Note: the PDK is modified. The flow below ran on IHP SG13G2 with a modified .lib file, in which the cells' delays, pin capacitances and power were randomly rescaled. The results are therefore not those of the original IHP SG13G2. The other PDK files (.lef, .gds, wire RC) are unchanged.

[src/rtl/inst_fetch_queue_pkg.sv]
// Shared types for the fetch-to-decode instruction queue.
package inst_fetch_queue_pkg;

  localparam int XLEN = 32;

  typedef struct packed {
    logic            taken;
    logic [XLEN-1:0] target;
  } bpu_predict_t;

  // slot1 marks which fetch slot produced the entry, for BPU correction.
  typedef struct packed {
    logic [XLEN-1:0] pc;
    logic [XLEN-1:0] inst;
    bpu_predict_t    predict;
    logic            slot1;
  } fetch_entry_t;

endpackage

[src/rtl/inst_fetch_queue.sv]
// Dual-wide decoupling FIFO between fetch and decode: compacts partial pairs
// into program order and presents the two oldest entries first-word-fall-through.
module inst_fetch_queue
  import inst_fetch_queue_pkg::*;
#(
  parameter int DEPTH = 8
) (
  input  logic                      clk,
  input  logic                      rst,
  input  logic                      flush_i,
  input  logic [1:0]                f_valid_i,
  input  logic [1:0][XLEN-1:0]      f_pc_i,
  input  logic [1:0][XLEN-1:0]      f_inst_i,
  input  bpu_predict_t              f_predict_i,
  output logic                      f_stall_o,
  output logic [1:0]                d_valid_o,
  output fetch_entry_t [1:0]        d_entry_o,
  input  logic [1:0]                d_accept_i,
  output logic [$clog2(DEPTH):0]    count_o
);

  localparam int AW = $clog2(DEPTH);
  localparam int PW = AW + 1;

  fetch_entry_t   mem [DEPTH];
  logic [PW-1:0]  rptr;
  logic [PW-1:0]  wptr;
  logic [AW-1:0]  widx0;
  logic [AW-1:0]  widx1;
  logic [AW-1:0]  ridx0;
  logic [AW-1:0]  ridx1;
  logic [1:0]     n_enq;
  logic [1:0]     n_deq;
  logic           enq;
  fetch_entry_t   wr_slot0;
  fetch_entry_t   wr_slot1;

  assign count_o = wptr - rptr;

  // Stall is taken from registered occupancy only, so a pair always fits.
  assign f_stall_o = count_o > PW'(DEPTH - 2);
  assign enq       = !f_stall_o && !flush_i && !rst;

  assign n_enq = {1'b0, f_valid_i[0]} + {1'b0, f_valid_i[1]};
  assign n_deq = {1'b0, d_accept_i[0]} + {1'b0, d_accept_i[1]};

  assign widx0 = wptr[AW-1:0];
  assign widx1 = widx0 + AW'(1);
  assign ridx0 = rptr[AW-1:0];
  assign ridx1 = ridx0 + AW'(1);

  always_comb begin
    wr_slot0.pc      = f_pc_i[0];
    wr_slot0.inst    = f_inst_i[0];
    wr_slot0.predict = f_predict_i;
    wr_slot0.slot1   = 1'b0;
    wr_slot1.pc      = f_pc_i[1];
    wr_slot1.inst    = f_inst_i[1];
    wr_slot1.predict = f_predict_i;
    wr_slot1.slot1   = 1'b1;
  end

  // A lone slot1 instruction is compacted down to the write pointer.
  always_ff @(posedge clk) begin
    if (enq) begin
      case (f_valid_i)
        2'b11: begin
          mem[widx0] <= wr_slot0;
          mem[widx1] <= wr_slot1;
        end
        2'b01:   mem[widx0] <= wr_slot0;
        2'b10:   mem[widx0] <= wr_slot1;
        default: ;
      endcase
    end
  end

  always_ff @(posedge clk) begin
    if (rst || flush_i) begin
      rptr <= '0;
      wptr <= '0;
    end else begin
      if (enq) wptr <= wptr + PW'(n_enq);
      rptr <= rptr + PW'(n_deq);
    end
  end

  assign d_entry_o[0] = mem[ridx0];
  assign d_entry_o[1] = mem[ridx1];

  always_comb begin
    d_valid_o = 2'b00;
    if (count_o >= PW'(2))      d_valid_o = 2'b11;
    else if (count_o == PW'(1)) d_valid_o = 2'b01;
  end

  a_accept_legal: assert property (@(posedge clk) disable iff (rst)
    (d_accept_i != 2'b10) && ((d_accept_i & ~d_valid_o) == 2'b00));

  a_no_overfill: assert property (@(posedge clk) disable iff (rst)
    !(enq && (f_valid_i != 2'b00) && (count_o > PW'(DEPTH - 2))));

  a_count_bound: assert property (@(posedge clk) disable iff (rst)
    count_o <= PW'(DEPTH));

endmodule

[config.mk]
export PLATFORM = ihp-sg13g2
export DESIGN_NAME = inst_fetch_queue
export DESIGN_NICKNAME = d
export VERILOG_FILES = /design/src/rtl/inst_fetch_queue_pkg.sv /design/src/rtl/inst_fetch_queue.sv
export SDC_FILE = /design/constraint.sdc
export NUM_CORES = 2
export LEC_CHECK = 0
export BUFFER_PORTS_ARGS = -buffer_cell sg13g2_buf_4
export CELL_PAD_IN_SITES_DETAIL_PLACEMENT = 1
export CELL_PAD_IN_SITES_GLOBAL_PLACEMENT = 1
export CORE_MARGIN = 35
export CORE_UTILIZATION = 28
export DETAILED_ROUTE_END_ITERATION = 12
export LIB_FILES = /design/modified/sg13g2_stdcell_typ_1p20V_25C.lib
export PLACE_DENSITY = 0.61
export SLEW_MARGIN = 20
export SYNTH_ARGS = -nofsm -noshare
export SYNTH_HDL_FRONTEND = slang
export SYNTH_SLANG_ARGS = --single-unit
[constraint.sdc]
create_clock -name clk -period 1.9 [get_ports clk]
set_input_delay 0.095 -clock clk [delete_from_list [all_inputs] [get_ports clk]]
set_output_delay 0.095 -clock clk [all_outputs]
set_load 0.01 [all_outputs]
[ihp-sg13g2_excerpts/config.mk]
# Excerpt of ihp-sg13g2/config.mk
# A value set with ?= is a default, which the design's own settings replace.
export DONT_USE_CELLS += \
sg13g2_lgcp_1 \
sg13g2_sighold \
sg13g2_slgcp_1 \
sg13g2_dfrbp_2
export MIN_ROUTING_LAYER    ?= Metal2
export MAX_ROUTING_LAYER    ?= Metal5
[ihp-sg13g2_excerpts/tech.lef]
# Excerpt of ihp-sg13g2/lef/sg13g2_tech.lef
LAYER Metal1
  TYPE ROUTING ;
  DIRECTION HORIZONTAL ;
  PITCH 0.42 ;
  WIDTH 0.16 ;
END Metal1
LAYER Metal2
  TYPE ROUTING ;
  DIRECTION VERTICAL ;
  PITCH 0.48 ;
  WIDTH 0.20 ;
END Metal2
LAYER Metal3
  TYPE ROUTING ;
  DIRECTION HORIZONTAL ;
  PITCH 0.42 ;
  WIDTH 0.20 ;
END Metal3
LAYER Metal4
  TYPE ROUTING ;
  DIRECTION VERTICAL ;
  PITCH 0.48 ;
  WIDTH 0.20 ;
END Metal4
LAYER Metal5
  TYPE ROUTING ;
  DIRECTION HORIZONTAL ;
  PITCH 0.42 ;
  WIDTH 0.20 ;
END Metal5
# Excerpt of ihp-sg13g2/lef/sg13g2_stdcell.lef
SITE CoreSite
  CLASS CORE ;
  SIZE 0.48 BY 3.78 ;
END CoreSite
[ihp-sg13g2_excerpts/setRC.tcl]
# Excerpt of ihp-sg13g2/setRC.tcl
# kohm/um and pF/um, for estimates until the routed wires are extracted.
set_layer_rc -layer Metal2 -resistance 2.53519E-03 -capacitance 1.69121E-04
set_layer_rc -layer Metal3 -resistance 1.54329E-03 -capacitance 1.82832E-04
set_layer_rc -layer Metal4 -resistance 6.31424E-04 -capacitance 1.66454E-04
set_layer_rc -layer Metal5 -resistance 6.84051E-04 -capacitance 8.57431E-05
set_wire_rc -signal -resistance 2.07259E-03 -capacitance 1.73072E-04
set_wire_rc -clock -resistance 2.48603E-03 -capacitance 1.44812E-04
[ihp-sg13g2_excerpts/modified/cells.lib]
/* Modified .lib (not the original IHP SG13G2 values) */
/* An excerpt, not the whole library; the values are the modified ones that the flow read. Cells:
   for some kinds of gate, the type with the most total area after synthesis. Some cells of the
   worst setup path after layout are included. Delay tables are given for some arcs of that path,
   cut to the rows and columns near its slews and loads. Of an arc's conditions, only those that set
   its delay on the path are kept. Further tables are examples, with their first few index points
   only. Everything else is left out. */
/* /design/modified/sg13g2_stdcell_typ_1p20V_25C.lib (modified) */
library (sg13g2_stdcell_typ_1p20V_25C) {
  delay_model : table_lookup;
  capacitive_load_unit (1,pf);
  leakage_power_unit : "1pW";
  time_unit : "1ns";
  voltage_unit : "1V";
  nom_voltage : 1.2;
  power_lut_template (POWER_7x7ds1) {
    variable_1 : input_transition_time;
    variable_2 : total_output_net_capacitance;
  }
  lu_table_template (TIMING_DELAY_7x7ds1) {
    variable_1 : input_net_transition;
    variable_2 : total_output_net_capacitance;
  }
  power_lut_template (passive_POWER_7x1ds1) {
    variable_1 : input_transition_time;
  }
  cell (sg13g2_a22oi_1) {
    area : 10.8486;
    cell_leakage_power : 194.411;
    pin (Y) {
      direction : "output";
      function : "!((A1*A2)+(B1*B2))";
      timing () {
        related_pin : "A1";
        timing_sense : negative_unate;
        timing_type : combinational;
        cell_rise (TIMING_DELAY_7x7ds1) {
          index_1 ("0.0186, 0.0966");
          index_2 ("0.001, 0.0234");
          values ( \
            "0.0621866, 0.213382", \
            "0.0943322, 0.251684" \
          );
        }
      }
      internal_power () {
        related_pin : "B2";
        rise_power (POWER_7x7ds1) {
          index_1 ("0.0186, 0.0966");
          index_2 ("0.001, 0.0234");
          values ( \
            "0.00245076, 0.00268218", \
            "0.00219997, 0.00246803" \
          );
        }
      }
    }
    pin (A1) {
      direction : "input";
      capacitance : 0.00313465;
      rise_capacitance : 0.00311138;
      fall_capacitance : 0.00315792;
    }
    pin (A2) {
      direction : "input";
      capacitance : 0.00312665;
      rise_capacitance : 0.00317853;
      fall_capacitance : 0.00307477;
    }
    pin (B1) {
      direction : "input";
      capacitance : 0.00306825;
      rise_capacitance : 0.0032068;
      fall_capacitance : 0.00292971;
    }
    pin (B2) {
      direction : "input";
      capacitance : 0.00304554;
      rise_capacitance : 0.00310958;
      fall_capacitance : 0.00298152;
    }
  }
  cell (sg13g2_and2_1) {
    area : 9.072;
    cell_leakage_power : 154.123;
    pin (X) {
      direction : "output";
      function : "(A*B)";
      timing () {
        related_pin : "A";
        timing_sense : positive_unate;
        timing_type : combinational;
        cell_rise (TIMING_DELAY_7x7ds1) {
          index_1 ("0.0186, 0.0966, 0.174");
          index_2 ("0.001, 0.0234, 0.039");
          values ( \
            "0.0729272, 0.14859, 0.196664", \
            "0.108336, 0.18507, 0.233059", \
            "0.131572, 0.209215, 0.257453" \
          );
        }
      }
    }
    pin (A) {
      direction : "input";
      capacitance : 0.00249171;
      rise_capacitance : 0.00249348;
      fall_capacitance : 0.00248993;
    }
    pin (B) {
      direction : "input";
      capacitance : 0.0024854;
      rise_capacitance : 0.00253771;
      fall_capacitance : 0.00243309;
    }
  }
  cell (sg13g2_buf_1) {
    area : 7.2576;
    cell_leakage_power : 193.055;
    pin (X) {
      direction : "output";
      function : "A";
      timing () {
        related_pin : "A";
        timing_sense : positive_unate;
        timing_type : combinational;
        cell_rise (TIMING_DELAY_7x7ds1) {
          index_1 ("0.0966, 0.174, 0.3294");
          index_2 ("0.001, 0.0234");
          values ( \
            "0.0788256, 0.141767", \
            "0.0985986, 0.16224", \
            "0.126263, 0.192569" \
          );
        }
      }
    }
    pin (A) {
      direction : "input";
      capacitance : 0.00228602;
      rise_capacitance : 0.00231566;
      fall_capacitance : 0.00225639;
    }
  }
  cell (sg13g2_buf_8) {
    area : 23.5872;
    pin (X) {
      direction : "output";
      function : "A";
      timing () {
        related_pin : "A";
        timing_sense : positive_unate;
        timing_type : combinational;
        cell_fall (TIMING_DELAY_7x7ds1) {
          index_1 ("0.0186, 0.0966");
          index_2 ("0.001, 0.1872");
          values ( \
            "0.0598888, 0.122155", \
            "0.0951881, 0.158603" \
          );
        }
      }
    }
    pin (A) {
      direction : "input";
      capacitance : 0.00865144;
      rise_capacitance : 0.00879594;
      fall_capacitance : 0.00850695;
    }
  }
  cell (sg13g2_dfrbpq_1) {
    area : 48.9888;
    cell_leakage_power : 449.254;
    pin (Q) {
      direction : "output";
      function : "IQ";
    }
    pin (CLK) {
      direction : "input";
      capacitance : 0.0026035;
      rise_capacitance : 0.00279119;
      fall_capacitance : 0.00238453;
      internal_power () {
        rise_power (passive_POWER_7x1ds1) {
          index_1 ("0.0186, 0.0966, 0.174");
          values ( \
            "0.013919, 0.0134322, 0.0134655" \
          );
        }
      }
    }
    pin (D) {
      direction : "input";
      capacitance : 0.00133444;
      rise_capacitance : 0.00132496;
      fall_capacitance : 0.00134394;
    }
    pin (RESET_B) {
      direction : "input";
      capacitance : 0.00478146;
      rise_capacitance : 0.00479079;
      fall_capacitance : 0.00477368;
    }
    ff (IQ,IQN) {
      clear : "RESET_B'";
      clocked_on : "CLK";
      next_state : "D";
    }
  }
  cell (sg13g2_dfrbpq_2) {
    area : 50.8032;
    pin (Q) {
      direction : "output";
      function : "IQ";
      timing () {
        related_pin : "CLK";
        timing_sense : non_unate;
        timing_type : rising_edge;
        cell_rise (TIMING_DELAY_7x7ds1) {
          index_1 ("0.0186, 0.0966");
          index_2 ("0.001, 0.0468");
          values ( \
            "0.222747, 0.318196", \
            "0.272687, 0.368124" \
          );
        }
      }
    }
    pin (CLK) {
      direction : "input";
      capacitance : 0.00261232;
      rise_capacitance : 0.00280033;
      fall_capacitance : 0.00239297;
    }
    pin (D) {
      direction : "input";
      capacitance : 0.00133788;
      rise_capacitance : 0.00132853;
      fall_capacitance : 0.00134725;
    }
    pin (RESET_B) {
      direction : "input";
      capacitance : 0.00482288;
      rise_capacitance : 0.00483262;
      fall_capacitance : 0.00481476;
    }
    ff (IQ,IQN) {
      clear : "RESET_B'";
      clocked_on : "CLK";
      next_state : "D";
    }
  }
  cell (sg13g2_inv_1) {
    area : 5.4432;
    cell_leakage_power : 93.2447;
    pin (Y) {
      direction : "output";
      function : "!(A)";
      timing () {
        related_pin : "A";
        timing_sense : negative_unate;
        timing_type : combinational;
        cell_rise (TIMING_DELAY_7x7ds1) {
          index_1 ("0.0186, 0.0966, 0.174");
          index_2 ("0.001, 0.0234, 0.039");
          values ( \
            "0.0337261, 0.139231, 0.210145", \
            "0.0653268, 0.208902, 0.282641", \
            "0.0811133, 0.264089, 0.346429" \
          );
        }
      }
    }
    pin (A) {
      direction : "input";
      capacitance : 0.00335492;
      rise_capacitance : 0.00341546;
      fall_capacitance : 0.00329438;
    }
  }
  cell (sg13g2_mux2_1) {
    area : 18.144;
    pin (X) {
      direction : "output";
      function : "(!S*A0)+(S*A1)";
      timing () {
        related_pin : "S";
        timing_sense : negative_unate;
        timing_type : combinational;
        when : "(A0 * !A1)";
        cell_rise (TIMING_DELAY_7x7ds1) {
          index_1 ("0.0186, 0.0966");
          index_2 ("0.001, 0.0234, 0.039");
          values ( \
            "0.107473, 0.171868, 0.212493", \
            "0.138443, 0.202934, 0.243573" \
          );
        }
      }
    }
    pin (A0) {
      direction : "input";
      capacitance : 0.00280836;
      rise_capacitance : 0.00285124;
      fall_capacitance : 0.00276546;
    }
    pin (A1) {
      direction : "input";
      capacitance : 0.00291346;
      rise_capacitance : 0.00295617;
      fall_capacitance : 0.00287074;
    }
    pin (S) {
      direction : "input";
      capacitance : 0.00510081;
      rise_capacitance : 0.00514756;
      fall_capacitance : 0.00505407;
    }
  }
  cell (sg13g2_mux4_1) {
    area : 38.1024;
    cell_leakage_power : 516.122;
    pin (X) {
      direction : "output";
      function : "(A0*(!S0*!S1))+(A1*(S0*!S1))+(A2*(!S0*S1))+(A3*(S0*S1))";
      internal_power () {
        related_pin : "S1";
        rise_power (POWER_7x7ds1) {
          index_1 ("0.0186, 0.0966");
          index_2 ("0.001, 0.0234, 0.039");
          values ( \
            "0.00721338, 0.0075036, 0.00754793", \
            "0.00749797, 0.0078495, 0.00787259" \
          );
        }
      }
    }
    pin (A0) {
      direction : "input";
      capacitance : 0.00281022;
      rise_capacitance : 0.00285414;
      fall_capacitance : 0.00276631;
    }
    pin (A1) {
      direction : "input";
      capacitance : 0.00278734;
      rise_capacitance : 0.00282856;
      fall_capacitance : 0.00274613;
    }
    pin (A2) {
      direction : "input";
      capacitance : 0.00280886;
      rise_capacitance : 0.00285103;
      fall_capacitance : 0.00276669;
    }
    pin (A3) {
      direction : "input";
      capacitance : 0.00287124;
      rise_capacitance : 0.00291222;
      fall_capacitance : 0.00283024;
    }
    pin (S0) {
      direction : "input";
      capacitance : 0.00833127;
      rise_capacitance : 0.00992897;
      fall_capacitance : 0.00673357;
    }
    pin (S1) {
      direction : "input";
      capacitance : 0.00506823;
      rise_capacitance : 0.00512403;
      fall_capacitance : 0.00501243;
    }
  }
  cell (sg13g2_nand2_1) {
    area : 7.2576;
    cell_leakage_power : 90.1826;
    pin (Y) {
      direction : "output";
      function : "!(A*B)";
    }
    pin (A) {
      direction : "input";
      capacitance : 0.00297251;
      rise_capacitance : 0.00301547;
      fall_capacitance : 0.00292955;
    }
    pin (B) {
      direction : "input";
      capacitance : 0.00306746;
      rise_capacitance : 0.00318891;
      fall_capacitance : 0.00294601;
    }
  }
  cell (sg13g2_nand4_1) {
    area : 10.8864;
    pin (Y) {
      direction : "output";
      function : "!(A*B*C*D)";
      timing () {
        related_pin : "D";
        timing_sense : negative_unate;
        timing_type : combinational;
        cell_fall (TIMING_DELAY_7x7ds1) {
          index_1 ("0.0186, 0.0966");
          index_2 ("0.001, 0.0234, 0.039");
          values ( \
            "0.0929111, 0.292197, 0.429452", \
            "0.121849, 0.324783, 0.462442" \
          );
        }
      }
    }
    pin (A) {
      direction : "input";
      capacitance : 0.00295716;
      rise_capacitance : 0.00298954;
      fall_capacitance : 0.00292477;
    }
    pin (B) {
      direction : "input";
      capacitance : 0.00310065;
      rise_capacitance : 0.00320019;
      fall_capacitance : 0.0030011;
    }
    pin (C) {
      direction : "input";
      capacitance : 0.00311994;
      rise_capacitance : 0.00323257;
      fall_capacitance : 0.00300731;
    }
    pin (D) {
      direction : "input";
      capacitance : 0.00308932;
      rise_capacitance : 0.00321491;
      fall_capacitance : 0.00296374;
    }
  }
  cell (sg13g2_nor2_1) {
    area : 7.2576;
    cell_leakage_power : 94.5328;
    pin (Y) {
      direction : "output";
      function : "!(A+B)";
    }
    pin (A) {
      direction : "input";
      capacitance : 0.00258458;
      rise_capacitance : 0.00256035;
      fall_capacitance : 0.0026088;
    }
    pin (B) {
      direction : "input";
      capacitance : 0.0024812;
      rise_capacitance : 0.00254385;
      fall_capacitance : 0.00241854;
    }
  }
  cell (sg13g2_nor2b_2) {
    area : 12.7008;
    pin (Y) {
      direction : "output";
      function : "!(A+!B_N)";
      timing () {
        related_pin : "B_N";
        timing_sense : positive_unate;
        timing_type : combinational;
        cell_rise (TIMING_DELAY_7x7ds1) {
          index_1 ("0.0186, 0.0966");
          index_2 ("0.001, 0.0468");
          values ( \
            "0.101339, 0.276037", \
            "0.150393, 0.325244" \
          );
        }
      }
    }
    pin (A) {
      direction : "input";
      capacitance : 0.0048209;
      rise_capacitance : 0.00495378;
      fall_capacitance : 0.00468803;
    }
    pin (B_N) {
      direction : "input";
      capacitance : 0.0022784;
      rise_capacitance : 0.00231627;
      fall_capacitance : 0.00224053;
    }
  }
  cell (sg13g2_o21ai_1) {
    area : 9.072;
    cell_leakage_power : 225.419;
    pin (Y) {
      direction : "output";
      function : "!((A1+A2)*B1)";
      timing () {
        related_pin : "A2";
        timing_sense : negative_unate;
        timing_type : combinational;
        cell_fall (TIMING_DELAY_7x7ds1) {
          index_1 ("0.0966, 0.174, 0.3294");
          index_2 ("0.001, 0.0234");
          values ( \
            "0.0738274, 0.199114", \
            "0.0888201, 0.233229", \
            "0.106556, 0.288167" \
          );
        }
      }
    }
    pin (A1) {
      direction : "input";
      capacitance : 0.00296696;
      rise_capacitance : 0.00304848;
      fall_capacitance : 0.00288545;
    }
    pin (A2) {
      direction : "input";
      capacitance : 0.00293973;
      rise_capacitance : 0.00310424;
      fall_capacitance : 0.00277522;
    }
    pin (B1) {
      direction : "input";
      capacitance : 0.00282447;
      rise_capacitance : 0.00290367;
      fall_capacitance : 0.00274528;
    }
  }
  cell (sg13g2_or2_1) {
    area : 9.072;
    cell_leakage_power : 145.917;
    pin (X) {
      direction : "output";
      function : "(A+B)";
      timing () {
        related_pin : "A";
        timing_sense : positive_unate;
        timing_type : combinational;
        cell_rise (TIMING_DELAY_7x7ds1) {
          index_1 ("0.0186, 0.0966, 0.174");
          index_2 ("0.001, 0.0234");
          values ( \
            "0.052421, 0.113777", \
            "0.0869833, 0.148826", \
            "0.109272, 0.171924" \
          );
        }
      }
    }
    pin (A) {
      direction : "input";
      capacitance : 0.00222187;
      rise_capacitance : 0.00221337;
      fall_capacitance : 0.00223037;
    }
    pin (B) {
      direction : "input";
      capacitance : 0.00206741;
      rise_capacitance : 0.00211406;
      fall_capacitance : 0.00202074;
    }
  }
  cell (sg13g2_tiehi) {
    area : 7.2576;
    cell_leakage_power : 58.0661;
    pin (L_HI) {
      direction : "output";
      function : "1";
    }
  }
  cell (sg13g2_xnor2_1) {
    area : 14.5152;
    cell_leakage_power : 239.563;
    pin (Y) {
      direction : "output";
      function : "!(A^B)";
      timing () {
        related_pin : "A";
        timing_sense : non_unate;
        timing_type : combinational;
        cell_rise (TIMING_DELAY_7x7ds1) {
          index_1 ("0.0186, 0.0966, 0.174");
          index_2 ("0.001, 0.0234");
          values ( \
            "0.0571159, 0.195736", \
            "0.0860347, 0.229512", \
            "0.104, 0.258685" \
          );
        }
      }
    }
    pin (A) {
      direction : "input";
      capacitance : 0.00640884;
      rise_capacitance : 0.00644668;
      fall_capacitance : 0.006371;
    }
    pin (B) {
      direction : "input";
      capacitance : 0.00580067;
      rise_capacitance : 0.00582496;
      fall_capacitance : 0.00577639;
    }
  }
}
The following results are with the modified .lib, not the original.
==> Word-level counts from Yosys, hierarchy flattened <==
Memories as Yosys holds them, arrays and structs flattened. A register that Yosys moved wholly into a read port is not among the register bits.
Cells that the tools add are included.
{ "word_totals": {"register_bits": 8, "ram_bits": 784, "wordCells": 38, "mem_count": 1} }
{ "memory_table": {"columns": ["memory", "depth", "width", "read_ports", "rd_clocked_by_memory_dff", "wr", "line_no", "text"], "rows": [
  ["mem", 8, 98, 2, 1, 2, "inst_fetch_queue.sv:25", "fetch_entry_t mem [DEPTH];"]
]} }
{ "classes": {"n_addsub": 7, "n_lt_le_gt_ge": 2, "n_eq_ne": 4, "mux": 14, "bitwise": 2, "n_reduce_logical": 6} }
{ "op_table": {"columns": ["operator", "count"], "rows": [
  ["98-bit 2-to-1 mux", 2],
  ["1-bit 2-to-1 mux", 10],
  ["4-bit by 2-bit adder with 4-bit output", 2],
  ["3-bit by 1-bit adder with 3-bit output (second input constant)", 2],
  ["1-bit by 1-bit adder with 2-bit output", 2],
  ["2-bit == test (second input constant)", 2],
  ["4-bit by 1-bit == test with 1-bit output (second input constant)", 1],
  ["4-bit by 2-bit >= comparator with 1-bit output (second input constant)", 1],
  ["4-bit by 3-bit > comparator with 1-bit output (second input constant)", 1],
  ["4-bit subtractor", 1],
  ["1-bit zero test", 3],
  ["3-bit 2-to-1 mux", 1],
  ["2-bit by 1-bit == test with 1-bit output (second input constant)", 1],
  ["1-bit logical AND", 2],
  ["2-bit 2-to-1 mux", 1],
  ["1-bit OR", 2],
  ["1-bit logical OR", 1]
]} }

==> Depth between registers and ports, before layout <==
{ "depth": {"ltp_word": 9, "depth_mapped": 14} }

==> Worst setup path after synthesis <==
No wires, ideal clock.
{ "synth_timing": {"kind": "register -> register", "startpoint": "reg rptr[2]", "endpoint": "mem mem[0][9] (netlist name)", "setup_ps": 156, "t_arrival_ps": 1565, "required_ps": 1744, "path_slack_ps": 179, "stages_incl_launch_ff": 13, "n_path_buf": 6, "synth_period_minus_slack_ps": 1721, "cell_sequence": "dfrbpq_1 > buf_8 > xnor2_1 > mux2_1 > a22oi_1 > buf_4 > and3_2 > buf_8 > nand3_1 > buf_4 > buf_16 > buf_16 > mux2_1"} }
{ "synth_rtl": {"columns": ["item", "line_no", "text"], "rows": [
  ["start, declared", "inst_fetch_queue.sv:26", "logic [PW-1:0] rptr;"],
  ["start signal, assigned", "inst_fetch_queue.sv:84", "rptr <= rptr + PW'(n_deq);"],
  ["end, declared", "inst_fetch_queue.sv:25", null]
]} }

==> The excerpt's cells in the synthesized netlist <==
{ "synth_cells_by_type": {"columns": ["cell_type", "count", "total_area_um2"], "rows": [
  ["dfrbpq_1", 792, 38799.1],
  ["mux4_1", 376, 14326.5],
  ["mux2_1", 462, 8382.5],
  ["a22oi_1", 467, 5066.3],
  ["o21ai_1", 550, 4989.6],
  ["buf_1", 407, 2953.8],
  ["nand2_1", 398, 2888.5],
  ["and2_1", 135, 1224.7],
  ["nor2_1", 82, 595.1],
  ["buf_8", 13, 306.6],
  ["xnor2_1", 9, 130.6],
  ["nand4_1", 11, 119.8],
  ["inv_1", 12, 65.3],
  ["or2_1", 6, 54.4],
  ["nor2b_2", 1, 12.7],
  ["tiehi", 1, 7.3],
  ["types not in the excerpt (21)", 319, 3881.0],
  ["total", 4041, 83804.0]
]} }

==> Worst setup path after layout, arc by arc <==
With extracted wires. A load is pins plus wire; the timer also models wire resistance, so a delay can differ from the table's value at that load.
{ "layout_launch": {"kind": "register -> register", "launch_clock_arrival_ns": 0.3590} }
{ "layout_path_arcs": {"columns": ["cell_type", "pins", "edges", "input_wire_delay_ns", "in_slew_ns", "load_cap_pF", "arc_delay_ns"], "rows": [
  ["dfrbpq_2", "CLK -> Q", "rise -> rise", 0.0000, 0.0252, 0.0229, 0.2725],
  ["nor2b_2", "B_N -> Y", "rise -> rise", 0.0001, 0.0776, 0.0177, 0.2021],
  ["o21ai_1", "A2 -> Y", "rise -> fall", 0.0002, 0.1142, 0.0067, 0.1102],
  ["o21ai_1", "A2 -> Y", "fall -> rise", 0.0000, 0.0710, 0.0106, 0.1742],
  ["buf_1", "A -> X", "rise -> rise", 0.0001, 0.1640, 0.0080, 0.1159],
  ["buf_2", "A -> X", "rise -> rise", 0.0001, 0.0434, 0.0096, 0.0771],
  ["buf_8", "A -> X", "rise -> rise", 0.0000, 0.0299, 0.0376, 0.0717],
  ["nand4_1", "D -> Y", "rise -> fall", 0.0002, 0.0298, 0.0172, 0.2416],
  ["buf_4", "A -> X", "fall -> fall", 0.0001, 0.2467, 0.0430, 0.1630],
  ["buf_8", "A -> X", "fall -> fall", 0.0020, 0.0510, 0.0195, 0.0807],
  ["buf_16", "A -> X", "fall -> fall", 0.0003, 0.0225, 0.0712, 0.0725],
  ["buf_16", "A -> X", "fall -> fall", 0.0043, 0.0279, 0.0583, 0.0733],
  ["buf_1", "A -> X", "fall -> fall", 0.0019, 0.0252, 0.0114, 0.0771],
  ["mux2_1", "S -> X", "fall -> rise", 0.0002, 0.0418, 0.0032, 0.1230]
]} }
{ "layout_path_end": {"t_arrival_ns": 2.2237, "required_ns": 2.1105, "path_slack_ns": -0.1132} }

The following results are with the modified .lib, not the original.
==> impl_metrics.py <==
metrics = {
    "status": {
        "status": "finished with violations",
        "violations": "fanout limit, setup timing",
    },
    "cts": {
        "clock_latency_ns": 0.36,
        "numCtsBuffers": 116,
        "cts_root_buf": "buf_16",
        "clock_path_buffers": 3,
        "htree_num_levels": 4,
        "clkSinkCount": 792,
        "cts_tree": "done",
        "clk_pin_slew_ns": 0.03,
    },
    "critical_path": {
        "crit_start": "wptr[2]",
        "worstPathRequired_ns": 2.11,
        "cp_data_arrival_time_ns": 2.22,
        "crit_path_end_kind": "flip-flop",
        "start_kind": "flip-flop",
        "reg2reg_from": "wptr[2]",
        "path_class": "flip-flop to flip-flop",
        "cp_max_fo": 8,
    },
    "global_route": {
        "busiest_layer": "Metal2",
        "grt_util_metal4_pct": 0.0859,
        "grt_pass1_wl_microns": 350000,
        "antenna_found_initial": 2,
        "grt_use_total_pct": 8.16,
        "grt_max_degree": 17,
        "grt_pass1_vias": 39800,
        "grt.metal3_usage_pct": 13.9,
        "grt-ovfl-total": 0,
        "grt_use_metal2_pct": 19.1,
    },
    "finish": {
        "multi_input_area_sq_mm": 0.0402,
        "fillers": 19300,
        "drive_above_1_share_pct": 23.2,
        "area_delta_synth_final_pct": 37.9,
        "diodes": 0,
        "nets": 6011,
        "final_common_cell": "tiehi",
        "layout_common_cells": "tiehi, dfrbpq_1, o21ai_1",
        "seqCellArea_sq_mm": 0.0388,
    },
    "timing": {
        "drv_fanout": 1,
        "fmax_mhz": 497,
        "drv_slew": 0,
        "setup_violations": 286,
        "skew_ns": 0.0158,
        "period_needed_ns": 2.01,
        "worst_slew_pin_slew_ns": 0.413,
        "fin_ws_ns": -0.113,
        "whs_ns": 0.128,
        "grt_setup_unrepaired": "true",
        "hold_viol": 0,
        "period_share_pct": 106,
        "max_slew_margin_pct": 83.5,
    },
    "die": {
        "initial_core_util_pct": 28.2,
        "design.die.area_sq_mm": 0.381,
        "die-width_microns": 617,
        "tap_cells": 0,
        "rows": 144,
        "io_pins": 371,
        "coreArea_sq_mm": 0.298,
        "dieHeight_microns": 617,
    },
    "detailed_routing": {
        "drt_wl_total_microns": 251000,
        "wire_per_inst_microns": 42.9,
        "drc_errors": 0,
        "ant_nets": 0,
        "firstDrtPassIters": 4,
        "num_vias": 37400,
        "drt_iter0_markers": 1697,
        "viasPerCell": 6.39,
    },
    "synth": {
        "synth_cell_types": 37,
        "dominantRegCellSynth": "dfrbpq_1",
        "ys_ff_latch": 792,
        "avgSynthCellArea_sq_um": 20.7,
        "synth_top_cell_by_area": "dfrbpq_1",
        "syn_area_sq_mm": 0.0838,
        "syn_inst": 4041,
        "yosysTopAreaCellShare_pct": 46.3,
        "yosysWarnings": 1,
        "yosysSeqAreaShare_pct": 46.3,
        "synth.area.top_cells": "dfrbpq_1, mux4_1, mux2_1",
    },
    "power": {
        "sw_frac_of_total_pct": 19.8,
        "pwr-share-seq_pct": 60.4,
        "irDropWorstVdd_v": 0.0191,
        "power.internal_w": 0.0454,
        "p_sw_w": 0.0112,
        "comb_power_share_pct": 17.4,
        "clkPwrFrac_pct": 22.2,
        "power_density_mw_per_mm2": 490,
        "cellLeakagePower_nw": 12600,
    },
    "place": {
        "post-dp-hpwl_microns": 197000,
        "portBuffers": 370,
        "pre_cts_ws_ns": -0.294,
        "gp_congestion": 0.531,
    },
    "worst_hold_path": {
        "hold_path.class": "input port to flip-flop",
        "min_from": "f_valid_i[0]",
    },
    "run": {
        "max_cap_violations": 0,
    },
}
[power by group through the flow]
stage | sequential [W] | combinational [W] | clock [W]
floorplan | 0.0337 | 0.00539 | 0
global placement | 0.0343 | 0.00893 | 0
detailed placement | 0.0344 | 0.00904 | 0
CTS | 0.0342 | 0.00943 | 0.0127
global route | 0.0344 | 0.0108 | 0.0134
finish | 0.0342 | 0.00987 | 0.0126
[flip-flops by register name, indices dropped and copies added, names as in the netlist]
register and count:
rptr 4, wptr 4, mem 784
[final timing paths]
path / endpoint / slack [ns] / cells after the start
max: mem[4][5] / -0.11 / 13
min: wptr[0] / 0.13 / 4
max reg2reg: mem[4][5] / -0.11 / 13
min reg2reg: mem[2][58] / 0.38 / 2
[stage by stage]
step | TNS, ns | instance area [sq um] | total power [W] | util (%) | instances
global placement | -25.44 | 98000 | 0.0432 | 32.9 | 5381
CTS | -0.323 | 108000 | 0.0563 | 36.3 | 5703
global route | -90.61 | 116000 | 0.0585 | 38.8 | 5854
detailed placement | -34.77 | 98000 | 0.0434 | 32.9 | 5381
floorplan | 0 | 89600 | 0.0391 | - | 4832
finish | -11.29 | 116000 | 0.0566 | 38.8 | 5854
[final cells by class]
type	count	share of cell area, %
Sequential cell	792	33.6
Timing Repair Buffer	1478	21.5
Clock buffer	129	5.06
Inverter	15	0.0863
Tie cell	792	4.97
Multi-Input combinational cell	2648	34.8
[layer usage]
metal / wire [microns] / vias to the layer above
Metal1: - / 19000
Metal2: 131000 / 17900
Metal3: 116000 / 543
Metal4: 4180 / 6
Metal5: 20 / -
[cells by family after synthesis]
family,synth area share (%)
compound gates,13.2
mux,27.1
flops,46.3
simple gates,6.54
buf+inv,6.59
xor+xnor,0.225
other cells,0.00866
[worst max-delay path, stage by stage, from the launching register on]
cell and delay [ns]:
dfrbpq_2 0.27, nor2b_2 0.20, o21ai_1 0.11, o21ai_1 0.17
buf_1 0.12, buf_2 0.08, buf_8 0.07, nand4_1 0.24
buf_4 0.16, buf_8 0.08, buf_16 0.07, buf_16 0.07
buf_1 0.08, mux2_1 0.12
[synth_stat cells, types with 27 or more instances]
cell and instances:
dfrbpq_1 792, o21ai_1 550, a22oi_1 467, mux2_1 462, buf_1 407, nand2_1 398, mux4_1 376, and2_1 135
buf_4 98, nor2_1 82, a21o_1 65, buf_2 63, nor2b_1 27
[repair_timing]
item,in CTS,in global routing
resized for setup,301,703
gates cloned,0,0
setup buffers,39,155
endpoints found under the setup margin,674,908
pin swaps,16,71
hold buffers,159,0
hold endpoints to repair,448,0
(Power assumes the default switching activity.)
